--- config.mk ---
export PLATFORM = ihp-sg13g2
export DESIGN_NAME = mem_bus_arbiter_flat
export DESIGN_NICKNAME = d
export VERILOG_FILES = /design/src/rtl/mem_bus_arbiter_if.sv /design/src/rtl/mem_bus_arbiter.sv /design/src/flat_wrapper.sv
export SDC_FILE = /design/constraint.sdc
export NUM_CORES = 1
export LEC_CHECK = 0
export ABC_AREA = 1
export BUFFER_PORTS_ARGS = -buffer_cell sg13g2_buf_2
export CAP_MARGIN = 20
export CORE_ASPECT_RATIO = 1.5
export CORE_UTILIZATION = 47
export CTS_CLUSTER_DIAMETER = 50
export DETAILED_ROUTE_END_ITERATION = 12
export GPL_ROUTABILITY_DRIVEN = 0
export HOLD_SLACK_MARGIN = 0.02
export PLACE_DENSITY = 0.79
export SLEW_MARGIN = 20
export SYNTH_ARGS = -nofsm -noshare
export SYNTH_HDL_FRONTEND = slang
export SYNTH_SLANG_ARGS = --single-unit
--- constraint.sdc ---
create_clock -name clk -period 1.3 [get_ports clk]
set_clock_uncertainty 0.2 [all_clocks]
set_input_delay 0.39 -clock clk [delete_from_list [all_inputs] [get_ports clk]]
set_output_delay 0.39 -clock clk [all_outputs]
set_load 0.05 [all_outputs]
--- src/rtl/mem_bus_arbiter_if.sv ---
// mem_bus_arbiter_if: requester, bus and stall signals of the memory bus arbiter
interface mem_bus_arbiter_if;
  logic        if_req;
  logic [31:0] if_addr;
  logic [31:0] if_rdata;
  logic        if_ack;
  logic        mem_req;
  logic        mem_we;
  logic [3:0]  mem_sel;
  logic [31:0] mem_addr;
  logic [31:0] mem_wdata;
  logic [31:0] mem_rdata;
  logic        mem_ack;
  logic        bus_req;
  logic        bus_we;
  logic [3:0]  bus_sel;
  logic [31:0] bus_addr;
  logic [31:0] bus_wdata;
  logic [31:0] bus_rdata;
  logic        bus_ack;
  logic        bus_err;
  logic        stall_if;
  logic        stall_mem;
  modport master (
    input  if_req, if_addr, mem_req, mem_we, mem_sel, mem_addr, mem_wdata, bus_rdata, bus_ack,
    output if_rdata, if_ack, mem_rdata, mem_ack, bus_req, bus_we, bus_sel, bus_addr, bus_wdata,
           bus_err, stall_if, stall_mem
  );
  modport slave (
    output if_req, if_addr, mem_req, mem_we, mem_sel, mem_addr, mem_wdata, bus_rdata, bus_ack,
    input  if_rdata, if_ack, mem_rdata, mem_ack, bus_req, bus_we, bus_sel, bus_addr, bus_wdata,
           bus_err, stall_if, stall_mem
  );
endinterface

--- src/rtl/mem_bus_arbiter.sv ---
// mem_bus_arbiter: MEM-priority arbiter for IF/MEM with fairness, wait states and bus watchdog
module mem_bus_arbiter #(
  parameter int unsigned MAX_MEM_RUN = 4,
  parameter int unsigned TIMEOUT     = 16
) (
  input logic             clk,
  input logic             rst,
  mem_bus_arbiter_if.master m
);
  localparam int unsigned RW = $clog2(MAX_MEM_RUN + 1);
  localparam int unsigned TW = $clog2(TIMEOUT);
  localparam logic [RW-1:0] RUN_MAX = RW'(MAX_MEM_RUN);
  localparam logic [TW-1:0] TO_LAST = TW'(TIMEOUT - 1);
  typedef enum logic [1:0] {IDLE, BUSY_IF, BUSY_MEM, DONE} state_t;
  state_t state, nxt;
  logic [RW-1:0] run_cnt;
  logic [TW-1:0] to_cnt;
  logic err, gnt_mem, grant_mem, busy, fin;
  always_comb begin
    grant_mem = m.mem_req && !(m.if_req && run_cnt == RUN_MAX);
    busy = state == BUSY_IF || state == BUSY_MEM;
    fin = busy && (m.bus_ack || to_cnt == TO_LAST);
    nxt = state;
    case (state)
      IDLE:              nxt = grant_mem ? BUSY_MEM : m.if_req ? BUSY_IF : IDLE;
      BUSY_IF, BUSY_MEM: nxt = fin ? DONE : state;
      default:           nxt = IDLE;
    endcase
  end
  always_ff @(posedge clk) state <= rst ? IDLE : nxt;
  // DONE gives the requester one cycle to see ack and drop req before re-arbitration
  assign m.if_ack    = state == DONE && !gnt_mem;
  assign m.mem_ack   = state == DONE && gnt_mem;
  assign m.bus_err   = state == DONE && err;
  assign m.stall_if  = !rst && m.if_req && !(state == DONE && !gnt_mem);
  assign m.stall_mem = !rst && m.mem_req && !(state == DONE && gnt_mem);
  always_ff @(posedge clk) begin
    if (rst) begin
      run_cnt     <= '0;
      to_cnt      <= '0;
      err         <= 1'b0;
      gnt_mem     <= 1'b0;
      m.bus_req   <= 1'b0;
      m.bus_we    <= 1'b0;
      m.bus_sel   <= '0;
      m.bus_addr  <= '0;
      m.bus_wdata <= '0;
      m.if_rdata  <= '0;
      m.mem_rdata <= '0;
    end else if (state == IDLE) begin
      to_cnt <= '0;
      if (grant_mem || m.if_req) begin
        gnt_mem     <= grant_mem;
        m.bus_req   <= 1'b1;
        m.bus_we    <= grant_mem && m.mem_we;
        m.bus_sel   <= grant_mem ? m.mem_sel : 4'hF;
        m.bus_addr  <= grant_mem ? m.mem_addr : m.if_addr;
        m.bus_wdata <= grant_mem ? m.mem_wdata : '0;
        run_cnt     <= (grant_mem && m.if_req) ? (run_cnt == RUN_MAX ? run_cnt : run_cnt + 1'b1) : '0;
      end
    end else if (busy) begin
      if (fin) begin
        m.bus_req <= 1'b0;
        err       <= !m.bus_ack;
        if (gnt_mem) m.mem_rdata <= m.bus_ack ? m.bus_rdata : '0;
        else m.if_rdata <= m.bus_ack ? m.bus_rdata : '0;
      end else begin
        to_cnt <= to_cnt + 1'b1;
      end
    end else begin
      err <= 1'b0;
    end
  end
endmodule

--- src/flat_wrapper.sv ---
// flat-port wrapper written by rule: the top's interface ports become plain ports
module mem_bus_arbiter_flat 
#(
  parameter int unsigned MAX_MEM_RUN = 4,
  parameter int unsigned TIMEOUT     = 16
)
  (clk, rst, m_if_req, m_if_addr, m_mem_req, m_mem_we, m_mem_sel, m_mem_addr, m_mem_wdata, m_bus_rdata, m_bus_ack, m_if_rdata, m_if_ack, m_mem_rdata, m_mem_ack, m_bus_req, m_bus_we, m_bus_sel, m_bus_addr, m_bus_wdata, m_bus_err, m_stall_if, m_stall_mem);
  mem_bus_arbiter_if m_i ();
  input logic clk;
  input logic rst;
  input wire logic [$bits(m_i.if_req)-1:0] m_if_req;
  input wire logic [$bits(m_i.if_addr)-1:0] m_if_addr;
  input wire logic [$bits(m_i.mem_req)-1:0] m_mem_req;
  input wire logic [$bits(m_i.mem_we)-1:0] m_mem_we;
  input wire logic [$bits(m_i.mem_sel)-1:0] m_mem_sel;
  input wire logic [$bits(m_i.mem_addr)-1:0] m_mem_addr;
  input wire logic [$bits(m_i.mem_wdata)-1:0] m_mem_wdata;
  input wire logic [$bits(m_i.bus_rdata)-1:0] m_bus_rdata;
  input wire logic [$bits(m_i.bus_ack)-1:0] m_bus_ack;
  output wire logic [$bits(m_i.if_rdata)-1:0] m_if_rdata;
  output wire logic [$bits(m_i.if_ack)-1:0] m_if_ack;
  output wire logic [$bits(m_i.mem_rdata)-1:0] m_mem_rdata;
  output wire logic [$bits(m_i.mem_ack)-1:0] m_mem_ack;
  output wire logic [$bits(m_i.bus_req)-1:0] m_bus_req;
  output wire logic [$bits(m_i.bus_we)-1:0] m_bus_we;
  output wire logic [$bits(m_i.bus_sel)-1:0] m_bus_sel;
  output wire logic [$bits(m_i.bus_addr)-1:0] m_bus_addr;
  output wire logic [$bits(m_i.bus_wdata)-1:0] m_bus_wdata;
  output wire logic [$bits(m_i.bus_err)-1:0] m_bus_err;
  output wire logic [$bits(m_i.stall_if)-1:0] m_stall_if;
  output wire logic [$bits(m_i.stall_mem)-1:0] m_stall_mem;
  assign m_i.if_req = m_if_req;
  assign m_i.if_addr = m_if_addr;
  assign m_i.mem_req = m_mem_req;
  assign m_i.mem_we = m_mem_we;
  assign m_i.mem_sel = m_mem_sel;
  assign m_i.mem_addr = m_mem_addr;
  assign m_i.mem_wdata = m_mem_wdata;
  assign m_i.bus_rdata = m_bus_rdata;
  assign m_i.bus_ack = m_bus_ack;
  assign m_if_rdata = m_i.if_rdata;
  assign m_if_ack = m_i.if_ack;
  assign m_mem_rdata = m_i.mem_rdata;
  assign m_mem_ack = m_i.mem_ack;
  assign m_bus_req = m_i.bus_req;
  assign m_bus_we = m_i.bus_we;
  assign m_bus_sel = m_i.bus_sel;
  assign m_bus_addr = m_i.bus_addr;
  assign m_bus_wdata = m_i.bus_wdata;
  assign m_bus_err = m_i.bus_err;
  assign m_stall_if = m_i.stall_if;
  assign m_stall_mem = m_i.stall_mem;
  mem_bus_arbiter #(.MAX_MEM_RUN(MAX_MEM_RUN), .TIMEOUT(TIMEOUT)) u_core (.clk(clk), .rst(rst), .m(m_i));
endmodule
==> out/qor.csv, run 1 <==
stage,metric,value,unit
placed_design,estimated wirelength of the detail-placed design,26900,microns
sta,Min Hold Slack,63.0,ps
sta,final setup fails,146,
yosys,distinct cell type count after synthesis,25,
critical_path,Critical Path RT,1330,ps
sta,final hold viol count,0,
placed_design,"Cell Area, Placed",18700,sq um
die,initial core utilization,48.3,%
drt,Starting DRT DRC Count,1062,
die,core area,28400,sq um
drt,total wire length,53800,microns
clocking,clk root buf,buf_8,
die,Die Y,244,microns
sta,Relative slew margins,89.8,%
sta,Max Slew Vio Count,0,
yosys,YS warnings,1,
outcome,outcome,finished with violations,
drt,Routed wire per std cell,34.3,microns
sta,period utilization,124,%
drt,vias post-DR,9443,
sta,unrepaired setup endpoints after global routing,yes,
die,Tapcells,0,
placed_design,Post-Place Cells,1451,
power,Worst VDD drop,11.3,mV
layout,register area,7300,sq um
layout,Final Instance Area,24600,sq um
die,Die X,174,microns
drt,Metal3 wire length,19200,microns
sta,fmax,0.619,GHz
global_routing,antenna violations before repair,0,
critical_path,startpoint types,flip-flop,
critical_path,crit path DAT,1640,ps
global_routing,gr ovfl total,0,
layout,Syn-to-layout area delta,79.6,%
critical_path,kind of critical path,flip-flop to flip-flop,
layout,Final nets,1692,
layout,# diodes,0,
drt,wire length on Metal2,27500,microns
die,IO Pins,277,
global_routing,global-route wire length before repair,60500,microns
clocking,clk slew on worst S/H paths,30,ps
global_routing,vias in the first global route,8234,
critical_path,worst-path fanout max,5,
layout,final cell count without fillers,1567,
clocking,Num CTS Buffers,49,
yosys,synthesized area per cell,14.5,sq um
layout,multi-input combinational cell area,6200,sq um
drt,Pre-Repair DR Iteration Count,5,
sta,worst slew pin tran,255,ps
yosys,"Cell Area, Synth",13700,sq um
layout,most frequent cells in the layout,"264 x nand2_1, 219 x buf_8, 161 x buf_2, 145 x tiehi, 106 x dfrbpq_2",
clocking,Clock Latency Late Sink,370,ps
die,die area,42600,sq um
drt,WL Metal4,7010,microns
drt,antenna-violating nets left,0,
clocking,clock sink count,145,
layout,share of cells above drive strength 1,46.5,%
layout,Filler cells,815,
power,Pwr Density,659,nW/um^2
yosys,synthesis-stage register bit count,145,
sta,fin crit period,1620,ps
power,total power,16.2,mW
sta,final worst slack,-315,ps
drt,drt via density,6.03,
global_routing,largest net degree at the start of global routing,17,
clocking,H-tree Lvls,5,
global_routing,GRT Util Overall,12.8,%
drt,DRC viols,0,
drt,uppermost layer routed,Metal5,
clocking,CTS Buffer Depth,3,
yosys,"Seq/Total Area, Yosys",51.8,%
layout,"commonest non-fill, non-tap cell in the layout",nand2_1,
sta,setup tns final,-16420,ps
outcome,failing checks,"max-fanout violations, negative setup slack",
min_path,Hold Path Class,primary input to flip-flop,
critical_path,Critical Path End Type,flip-flop,
placed_design,port bufs,276,
job,number of max-cap violations,0,
clocking,CTS tree,done,
die,Rows,54,
sta,max-fanout violation count,1,
yosys,Cells after Synth,946,
power,Leakage,580,nW
==> routing by layer <==
metal	GRT usage [%]	up-vias
Metal2	34.2	4548
Metal5	0	-
Metal4	1.73	10
Metal1	-	4166
Metal3	17.4	719
==> report_power, final <==
group	switching (mW)	internal, mW	total (mW)
sequential	0.258	6.61	6.87
combinational	1.96	1.87	3.83
clock	1.85	3.69	5.53
==> worst paths after layout <==
path,startpoint,end,slack (ps),cells after the start
setup / recovery,u_core.state[1],u_core.m.bus_addr[6],-320,9
hold / removal,m_mem_sel[0],u_core.m.bus_sel[0],60,3
setup reg to reg,u_core.state[1],u_core.m.bus_addr[6],-320,9
hold reg to reg,u_core.m.bus_sel[0],u_core.m.bus_sel[0],110,2
==> final cells by class <==
| class | instances | area share [%] |
|---|---|---|
| sequential | 145 | 29.6 |
| clock buffer | 49 | 6.11 |
| timing repair buffer | 482 | 33.4 |
| multi-input combinational | 691 | 25.2 |
| clock inverter | 15 | 0.331 |
| tie | 145 | 4.27 |
| inverter | 40 | 1.05 |
==> timing repair <==
action / in CTS / in global routing
hold endpoints to repair: 33 / 0
pin swaps: 10 / 65
endpoints found under the setup margin: 167 / 271
gates resized for setup: 212 / 394
hold buffers: 33 / 0
setup buffers: 9 / 15
==> worst max-delay path, cell delays in order (launching register included) <==
cell and delay [ps]:
dfrbpq_2 180, buf_1 80, nor2_2 130, nand3_1 240, buf_8 160, buf_8 80
buf_8 70, nand3b_1 80, nand2_2 100, nor2_2 140
==> cells in the mapped netlist <==
library cell  number  share of area [%]
buf_1             29                1.5
and2_1             1              0.066
xnor2_1            2               0.21
tiehi              1              0.053
nand3_1           84                5.6
buf_2             23                1.5
a21oi_1           47                3.1
nand3b_1          32                3.0
inv_2              2               0.11
nand2_1          309                 16
nand2b_1           1              0.066
nand4_1            1              0.079
nand2_2           11               0.87
nor2b_2            1              0.093
buf_4              2               0.21
nor2b_1           20                1.3
inv_4              2               0.16
inv_1             36                1.4
o21ai_1            5               0.33
buf_8             15                2.6
nor2_2             4               0.32
nor3_1             3               0.20
a221oi_1           1               0.11
dfrbpq_1         145                 52
nor2_1           169                8.9
==> sequential cells by signal (all words and copies together), names as in the netlist <==
signal              flops
u_core.m.bus_we         1
u_core.m.bus_req        1
u_core.m.bus_sel        4
u_core.m.bus_wdata     32
u_core.to_cnt           4
u_core.m.mem_rdata     32
u_core.run_cnt          3
u_core.gnt_mem          1
u_core.m.bus_addr      32
u_core.err              1
u_core.state            2
u_core.m.if_rdata      32
==> through the flow <==
| step | setup WS [ps] | util [%] |
|---|---|---|
| 2_1_floorplan | -100 | - |
| 3_3_place_gp | -182 | 65.7 |
| 3_5_place_dp | -223 | 65.7 |
| 4_1_cts | -280 | 78.1 |
| 5_1_grt | -350 | 86.7 |
| 6_report | -315 | 86.7 |
==> kinds of logic after synthesis <==
| logic type | after synthesis | share of synthesized area [%] |
|---|---|---|
| DFF | 145 | 51.8 |
| other | 1 | 0.0529 |
| buffers and inverters | 109 | 7.54 |
| AOI/OAI and AO/OA | 53 | 3.55 |
| and+or+nand+nor | 636 | 36.8 |
| xor gates and xnor gates | 2 | 0.212 |
Note: power is estimated with default switching activity, not from simulation.
==> run 2, diff against run 1 <==
--- a/config.mk
+++ b/config.mk
@@ -6,15 +6,15 @@
 export NUM_CORES = 1
 export LEC_CHECK = 0
 export ABC_AREA = 1
-export BUFFER_PORTS_ARGS = -buffer_cell sg13g2_buf_2
 export CAP_MARGIN = 20
 export CORE_ASPECT_RATIO = 1.5
-export CORE_UTILIZATION = 47
+export CORE_UTILIZATION = 55
 export CTS_CLUSTER_DIAMETER = 50
 export DETAILED_ROUTE_END_ITERATION = 12
+export DONT_BUFFER_PORTS = 1
 export GPL_ROUTABILITY_DRIVEN = 0
 export HOLD_SLACK_MARGIN = 0.02
-export PLACE_DENSITY = 0.79
+export PLACE_DENSITY = 0.77
 export SLEW_MARGIN = 20
 export SYNTH_ARGS = -nofsm -noshare
 export SYNTH_HDL_FRONTEND = slang
==> out/qor.csv, run 2 (synthesized netlist as in run 1, its figures left out) <==
stage,metric,value,unit,change
outcome,outcome,finished with violations,,unchanged
outcome,failing checks,"max-fanout violations, negative setup slack",,unchanged
job,number of max-cap violations,0,,unchanged
sta,final setup fails,150,,was 146
min_path,Hold Crit Start,m_mem_addr[18],,was m_mem_sel[0]
drt,vias post-DR,7988,,was 9443
die,core area,24300,sq um,was 28400 sq um
layout,most frequent cells in the layout,"226 x nand2_1, 145 x tiehi, 137 x dfrbpq_2, 116 x nor2_1, 94 x nand2_2",,"was 264 x nand2_1, 219 x buf_8, 161 x buf_2, 145 x tiehi, 106 x dfrbpq_2"
placed_design,port bufs,0,,was 276
layout,Syn-to-layout area delta,50.2,%,was 79.6%
power,share of power burned in registers,49.0,%,was 42.3%
power,Clock power frac,35.7,%,was 34.1%
die,initial core utilization,56.4,%,was 48.3%
clocking,clk slew on worst S/H paths,30,ps,about the same
power,Worst VDD drop,23.6,mV,was 11.3 mV
sta,final hold viol count,0,,unchanged
global_routing,antenna violations before repair,0,,unchanged
sta,final worst slack,-252,ps,was -315 ps
critical_path,Critical Path Source,u_core.state[0],,was u_core.state[1]
clocking,H-tree Lvls,5,,unchanged
sta,period utilization,119,%,was 124%
placed_design,"Cell Area, Placed",15800,sq um,was 18700 sq um
clocking,Num CTS Buffers,49,,unchanged
critical_path,startpoint types,flip-flop,,unchanged
critical_path,Critical Path RT,1340,ps,was 1330 ps
placed_design,Post-Place Cells,1157,,was 1451
sta,max-fanout violation count,1,,unchanged
layout,final cell count without fillers,1316,,was 1567
layout,Filler cells,730,,was 815
critical_path,kind of critical path,flip-flop to flip-flop,,unchanged
global_routing,gr ovfl total,0,,unchanged
power,Switching Share,24.5,%,was 25.1%
layout,"commonest non-fill, non-tap cell in the layout",nand2_1,,unchanged
layout,share of cells above drive strength 1,38.3,%,was 46.5%
layout,Final nets,1441,,was 1692
power,NetSw,3.74,mW,was 4.07 mW
global_routing,global-route wire length before repair,52600,microns,was 60500 microns
drt,Metal3 wire length,17500,microns,was 19200 microns
sta,unrepaired setup endpoints after global routing,yes,,unchanged
power,Leakage,471,nW,was 580 nW
sta,fin crit period,1550,ps,was 1620 ps
placed_design,estimated wirelength of the detail-placed design,24600,microns,was 26900 microns
power,Cell Int Power,11.5,mW,was 12.2 mW
die,Die Y,228,microns,was 244 microns
global_routing,largest net degree at the start of global routing,41,,was 17
layout,Final Instance Area,20600,sq um,was 24600 sq um
drt,wire length on Metal2,22600,microns,was 27500 microns
clocking,CTS Buffer Depth,3,,unchanged
clocking,clock sink count,145,,unchanged
clocking,clk root buf,buf_8,,unchanged
critical_path,CP Cell Sequence,buf_1 > buf_2 > nor2_2 > nand3_1 > buf_1 > nand2_2 > inv_4 > buf_16 > buf_1 > nor2_2 > nor2_1,,was buf_1 > nor2_2 > nand3_1 > buf_8 > buf_8 > buf_8 > nand3b_1 > nand2_2 > nor2_2
die,die area,37400,sq um,was 42600 sq um
clocking,CTS tree,done,,unchanged
sta,fmax,0.644,GHz,was 0.619 GHz
power,Pwr Density,741,nW/um^2,was 659 nW/um^2
drt,WL Metal4,3940,microns,was 7010 microns
global_routing,GRT Util Overall,12.5,%,was 12.8%
drt,drt via density,6.07,,was 6.03
die,Die X,164,microns,was 174 microns
global_routing,vias in the first global route,7094,,was 8234
drt,total wire length,44000,microns,was 53800 microns
min_path,Hold Path Class,primary input to flip-flop,,unchanged
critical_path,Critical Path End Type,flip-flop,,unchanged
critical_path,worst r2r src,u_core.state[0],,was u_core.state[1]
critical_path,CP top delay family,buffers and inverters,,was simple AND/OR/NAND/NOR gates
critical_path,CP bufs+invs,6,,was 4
sta,worst slew pin tran,266,ps,was 255 ps
sta,Relative slew margins,89.4,%,was 89.8%
power,Logic pwr share,15.3,%,was 23.6%
clocking,Clock Latency Late Sink,370,ps,about the same
drt,Routed wire per std cell,33.5,microns,was 34.3 microns
layout,# diodes,0,,unchanged
drt,Starting DRT DRC Count,877,,was 1062
critical_path,worst-path fanout max,5,,unchanged
drt,DRC viols,0,,unchanged
critical_path,Worst path max stage delay,230,ps,was 240 ps
die,IO Pins,277,,unchanged
sta,Min Hold Slack,34.7,ps,was 63.0 ps
sta,Max Slew Vio Count,0,,unchanged
critical_path,Critical-path top delay cell,nand3_1,,unchanged
critical_path,crit path DAT,1600,ps,was 1640 ps
die,Tapcells,0,,unchanged
drt,Pre-Repair DR Iteration Count,5,,unchanged
drt,uppermost layer routed,Metal5,,unchanged
critical_path,"Top cell by count, worst path",buf_1,,was buf_8
drt,antenna-violating nets left,0,,unchanged
die,Rows,50,,was 54
-- run 2: repair_timing --
action,CTS,global route
hold buffers,54,1
endpoints found under the hold margin,66,1
pin swaps,11,69
setup endpoints to repair,149,193
resized for setup,141,270
setup buffers,15,29
cloned,0,0
-- run 2: power groups by stage --
stage               clock [mW]  sequential [mW]  combinational (mW)
finish                    5.44             7.48                2.33
floorplan                    0             7.29                1.02
global placement             0             7.40                1.34
global route              5.63             7.51                2.48
CTS                       5.32             7.43                1.62
detailed placement           0             7.41                1.37
-- run 2: area by class of cell --
class / count / area [sq um] / share of cell area, %
Clock buffer: 49 / 1500 / 7.31
Clock inverter: 15 / 81.6 / 0.397
Inverter: 40 / 274 / 1.33
Multi-Input combinational cell: 691 / 6320 / 30.7
Sequential cell: 145 / 7350 / 35.7
Tie cell: 145 / 1050 / 5.11
Timing Repair Buffer: 231 / 4000 / 19.4
-- run 2: worst min-delay path, stage by stage --
cell and delay (ps):
nand2_1 30, nand2_1 50, nor2_2 60, nor2_1 30
-- run 2: metal layers --
| layer | track usage (%) | vias to the layer above |
|---|---|---|
| Metal5 | 0 | - |
| Metal4 | 0.360 | 6 |
| Metal3 | 19.4 | 492 |
| Metal2 | 31.5 | 3813 |
| Metal1 | - | 3677 |
-- run 2: path summary, 6_finish.rpt --
path                                              end  slack (ps)  cells after the start
worst max-delay path            u_core.m.bus_addr[28]        -250                     11
worst min-delay path            u_core.m.bus_addr[18]          30                      4
worst max register to register  u_core.m.bus_addr[28]        -250                     11
worst min register to register       u_core.to_cnt[3]         110                      2
-- run 2: metrics by stage --
stage | setup slack [ps] | total power, mW | TNS (ps) | util, %
finish | -252 | 15.3 | -24840 | 84.7
global route | -349 | 15.6 | -37100 | 84.7
CTS | -265 | 14.4 | -5140 | 77.3
detailed placement | -256 | 8.78 | -9470 | 64.9
global placement | -124 | 8.74 | -5770 | 64.9
floorplan | -100 | 8.30 | -567 | -
==> run 3, diff against run 2 <==
--- a/config.mk
+++ b/config.mk
@@ -5,7 +5,7 @@
 export SDC_FILE = /design/constraint.sdc
 export NUM_CORES = 1
 export LEC_CHECK = 0
-export ABC_AREA = 1
+export ABC_AREA = 0
 export CAP_MARGIN = 20
 export CORE_ASPECT_RATIO = 1.5
 export CORE_UTILIZATION = 55
@@ -14,7 +14,7 @@
 export DONT_BUFFER_PORTS = 1
 export GPL_ROUTABILITY_DRIVEN = 0
 export HOLD_SLACK_MARGIN = 0.02
-export PLACE_DENSITY = 0.77
+export PLACE_DENSITY = 0.78
 export SLEW_MARGIN = 20
 export SYNTH_ARGS = -nofsm -noshare
 export SYNTH_HDL_FRONTEND = slang
==> out/qor.csv, run 3 <==
stage,metric,value,unit,change
layout,Syn-to-layout area delta,48.6,%,was 50.2%
sta,max-fanout violation count,1,,unchanged
sta,period utilization,125,%,was 119%
drt,total wire length,41000,microns,was 44000 microns
yosys,"top cells by area, synth","dfrbpq_1 56%, nand3_1 7.1%, buf_8 5.7%, nor3_1 5.5%, o21ai_1 4.9%",,"was dfrbpq_1 52%, nand2_1 16%, nor2_1 8.9%, nand3_1 5.6%, a21oi_1 3.1%"
critical_path,flop2flop setup slack,-280,ps,was -250 ps
yosys,"Cell Area, Synth",12800,sq um,was 13700 sq um
power,Worst VDD drop,19.9,mV,was 23.6 mV
clocking,CTS Buffer Depth,3,,unchanged
drt,Pre-Repair DR Iteration Count,5,,unchanged
critical_path,kind of critical path,flip-flop to primary output,,was flip-flop to flip-flop
placed_design,port bufs,0,,unchanged
layout,"commonest non-fill, non-tap cell in the layout",tiehi,,was nand2_1
sta,final worst slack,-329,ps,was -252 ps
yosys,"Seq/Total Area, Yosys",55.5,%,was 51.8%
outcome,failing checks,"negative hold slack, max-fanout violations, negative setup slack",,"was max-fanout violations, negative setup slack"
global_routing,global-route wire length before repair,52800,microns,was 52600 microns
drt,Starting DRT DRC Count,776,,was 877
yosys,synthesized area per cell,17.6,sq um,was 14.5 sq um
layout,most frequent cells in the layout,"145 x tiehi, 140 x dfrbpq_2, 100 x nand3_1, 94 x buf_8, 91 x dlygate4sd3_1",,"was 226 x nand2_1, 145 x tiehi, 137 x dfrbpq_2, 116 x nor2_1, 94 x nand2_2"
min_path,Hold Crit Start,rst,,was m_mem_addr[18]
global_routing,gr ovfl total,0,,unchanged
drt,Routed wire per std cell,36.8,microns,was 33.5 microns
sta,Max Slew Vio Count,0,,unchanged
clocking,Clock Latency Late Sink,370,ps,about the same
die,Die X,160,microns,was 164 microns
sta,final setup fails,144,,was 150
sta,fmax,0.614,GHz,was 0.644 GHz
critical_path,Worst path max stage delay,190,ps,was 230 ps
clocking,CTS tree,done,,unchanged
layout,# diodes,0,,unchanged
clocking,Num CTS Buffers,49,,unchanged
critical_path,Critical-path top delay cell,dfrbpq_2,,was nand3_1
sta,unrepaired setup endpoints after global routing,yes,,unchanged
placed_design,Setup WS pre-CTS,-343,ps,was -256 ps
layout,share of cells above drive strength 1,32.0,%,was 38.3%
yosys,distinct cell type count after synthesis,27,,was 25
clocking,clk root buf,buf_8,,unchanged
clocking,clk slew on worst S/H paths,30,ps,about the same
critical_path,worst r2r src,u_core.state[1],,was u_core.state[0]
yosys,share of the synthesized area in the top cell type,55.5,%,was 51.8%
min_path,Hold Path Sink,u_core.m.bus_wdata[26],,was u_core.m.bus_addr[18]
critical_path,startpoint types,flip-flop,,unchanged
die,Rows,49,,was 50
die,die area,35400,sq um,was 37400 sq um
yosys,commonest cells in the netlist,"145 x dfrbpq_1, 100 x nand3_1, 78 x nor3_1",,"was 309 x nand2_1, 169 x nor2_1, 145 x dfrbpq_1"
sta,worst slew pin tran,292,ps,was 266 ps
yosys,synthesis-stage register bit count,145,,unchanged
die,Tapcells,0,,unchanged
critical_path,crit path DAT,1040,ps,was 1600 ps
critical_path,Critical Path End Type,primary output,,was flip-flop
die,initial core utilization,55.8,%,was 56.4%
clocking,H-tree Lvls,5,,unchanged
drt,drt via density,6.74,,was 6.07
yosys,Synth area leader,dfrbpq_1,,unchanged
global_routing,vias in the first global route,6820,,was 7094
drt,vias post-DR,7510,,was 7988
job,number of max-cap violations,0,,unchanged
clocking,clock sink count,145,,unchanged
layout,Filler cells,702,,was 730
sta,final hold viol count,87,,was 0
min_path,Hold Crit Depth,1,,was 4
global_routing,GRT Util Overall,13.3,%,was 12.5%
power,Leakage,465,nW,was 471 nW
sta,Relative slew margins,88.4,%,was 89.4%
yosys,YS warnings,1,,unchanged
drt,DRC viols,0,,unchanged
yosys,Cells after Synth,725,,was 946
drt,antenna-violating nets left,0,,unchanged
die,Die Y,222,microns,was 228 microns
outcome,outcome,finished with violations,,unchanged
sta,Min Hold Slack,-87.7,ps,was 34.7 ps
min_path,Hold Path Class,primary input to flip-flop,,unchanged
global_routing,antenna violations before repair,0,,unchanged
critical_path,CP Cell Sequence,buf_2 > and2_1 > and2_2 > buf_2 > buf_8,,was buf_1 > buf_2 > nor2_2 > nand3_1 > buf_1 > nand2_2 > inv_4 > buf_16 > buf_1 > nor2_2 > nor2_1
die,core area,22900,sq um,was 24300 sq um
critical_path,"Top cell by count, worst path",buf_2,,was buf_1
yosys,"Primary FF master, synth",dfrbpq_1,,unchanged
critical_path,Worst R2R Path Depth,10,,was 11
critical_path,R2R Path End,u_core.m.bus_addr[28],,unchanged
layout,Final nets,1240,,was 1441
critical_path,Critical Path RT,710,ps,was 1340 ps
power,total power,14.1,mW,was 15.3 mW
die,IO Pins,277,,unchanged
sta,fin crit period,1630,ps,was 1550 ps
power,Pwr Density,740,nW/um^2,was 741 nW/um^2
placed_design,estimated wirelength of the detail-placed design,22600,microns,was 24600 microns
critical_path,worst-path fanout max,3,,was 5
yosys,most frequent cell after synthesis,dfrbpq_1,,was nand2_1
global_routing,largest net degree at the start of global routing,149,,was 41
## run 3: cell type report
class                   instances  area [sq um]  share of cell area (%)
clock inverters                15          81.6                   0.430
flip-flops and latches        145          7360                    38.7
clock buffers                  49          1500                    7.92
repair buffers                258          4150                    21.9
tie cells                     145          1050                    5.54
inverters                       7          39.9                   0.210
multi-input cells             496          4810                    25.3
## run 3: cell families (layout without fill, tap and decap cells)
kind of cell | Yosys count | count (layout) | synth area share, %
xor gates and xnor gates | 1 | 1 | 0.114
buffers and inverters | 83 | 329 | 9.35
and+or+nand+nor | 376 | 376 | 26.2
muxes | 2 | 2 | 0.284
other | 1 | 145 | 0.0568
DFF | 145 | 145 | 55.5
AOI/OAI and AO/OA | 117 | 117 | 8.43
## run 3: how the worst max path moves through the flow
stage,start,to,slack (ps),cells after the start
2_1_floorplan,rst,m_stall_mem,-180,4
3_3_place_gp,m_if_req,u_core.m.bus_addr[25],-110,6
3_5_place_dp,m_if_req,u_core.m.bus_wdata[9],-340,7
4_1_cts,u_core.state[1],m_stall_if,-320,5
5_1_grt,u_core.state[1],m_stall_mem,-370,5
6_report,u_core.state[1],m_if_ack,-330,5
## run 3: what timing repair did
item                                   CTS  global route
resized for setup                      121           164
pin swaps                                7            35
setup endpoints to repair              186           192
setup buffers                           21            23
hold buffers                            88             3
cloned                                   0             0
endpoints found under the hold margin  145            82
## run 3: layer usage
layer | vias to the layer above | global-route usage (%) | wire length (microns) | part of all wire [%]
Metal5 | - | 0 | 40 | 0.097
Metal4 | 6 | 0.832 | 3650 | 8.9
Metal3 | 545 | 18.8 | 16300 | 40
Metal2 | 3687 | 35.9 | 21100 | 51
Metal1 | 3272 | - | - | -
## run 3: critical path: cells and delay by family (launching register included)
family / cells / cell delay [ps]
AND/OR/NAND/NOR: 2 / 230
buffers and inverters: 3 / 250
flip-flops: 1 / 190
## run 3: power by group
group / internal (mW) / total (mW) / switching (mW)
registers: 6.49 / 7.08 / 0.592
logic: 0.816 / 1.57 / 0.753
clock network: 3.68 / 5.41 / 1.73
total: 11.0 / 14.1 / 3.08
## run 3: through the flow
stage | instance area (sq um) | cells | TNS [ps] | utilization, %
2_1_floorplan | 14300 | 869 | -589 | -
3_3_place_gp | 14400 | 921 | -8880 | 62.9
3_5_place_dp | 14400 | 923 | -17290 | 62.9
4_1_cts | 17900 | 1094 | -6270 | 77.9
5_1_grt | 19000 | 1115 | -31910 | 82.8
6_report | 19000 | 1115 | -21730 | 82.8
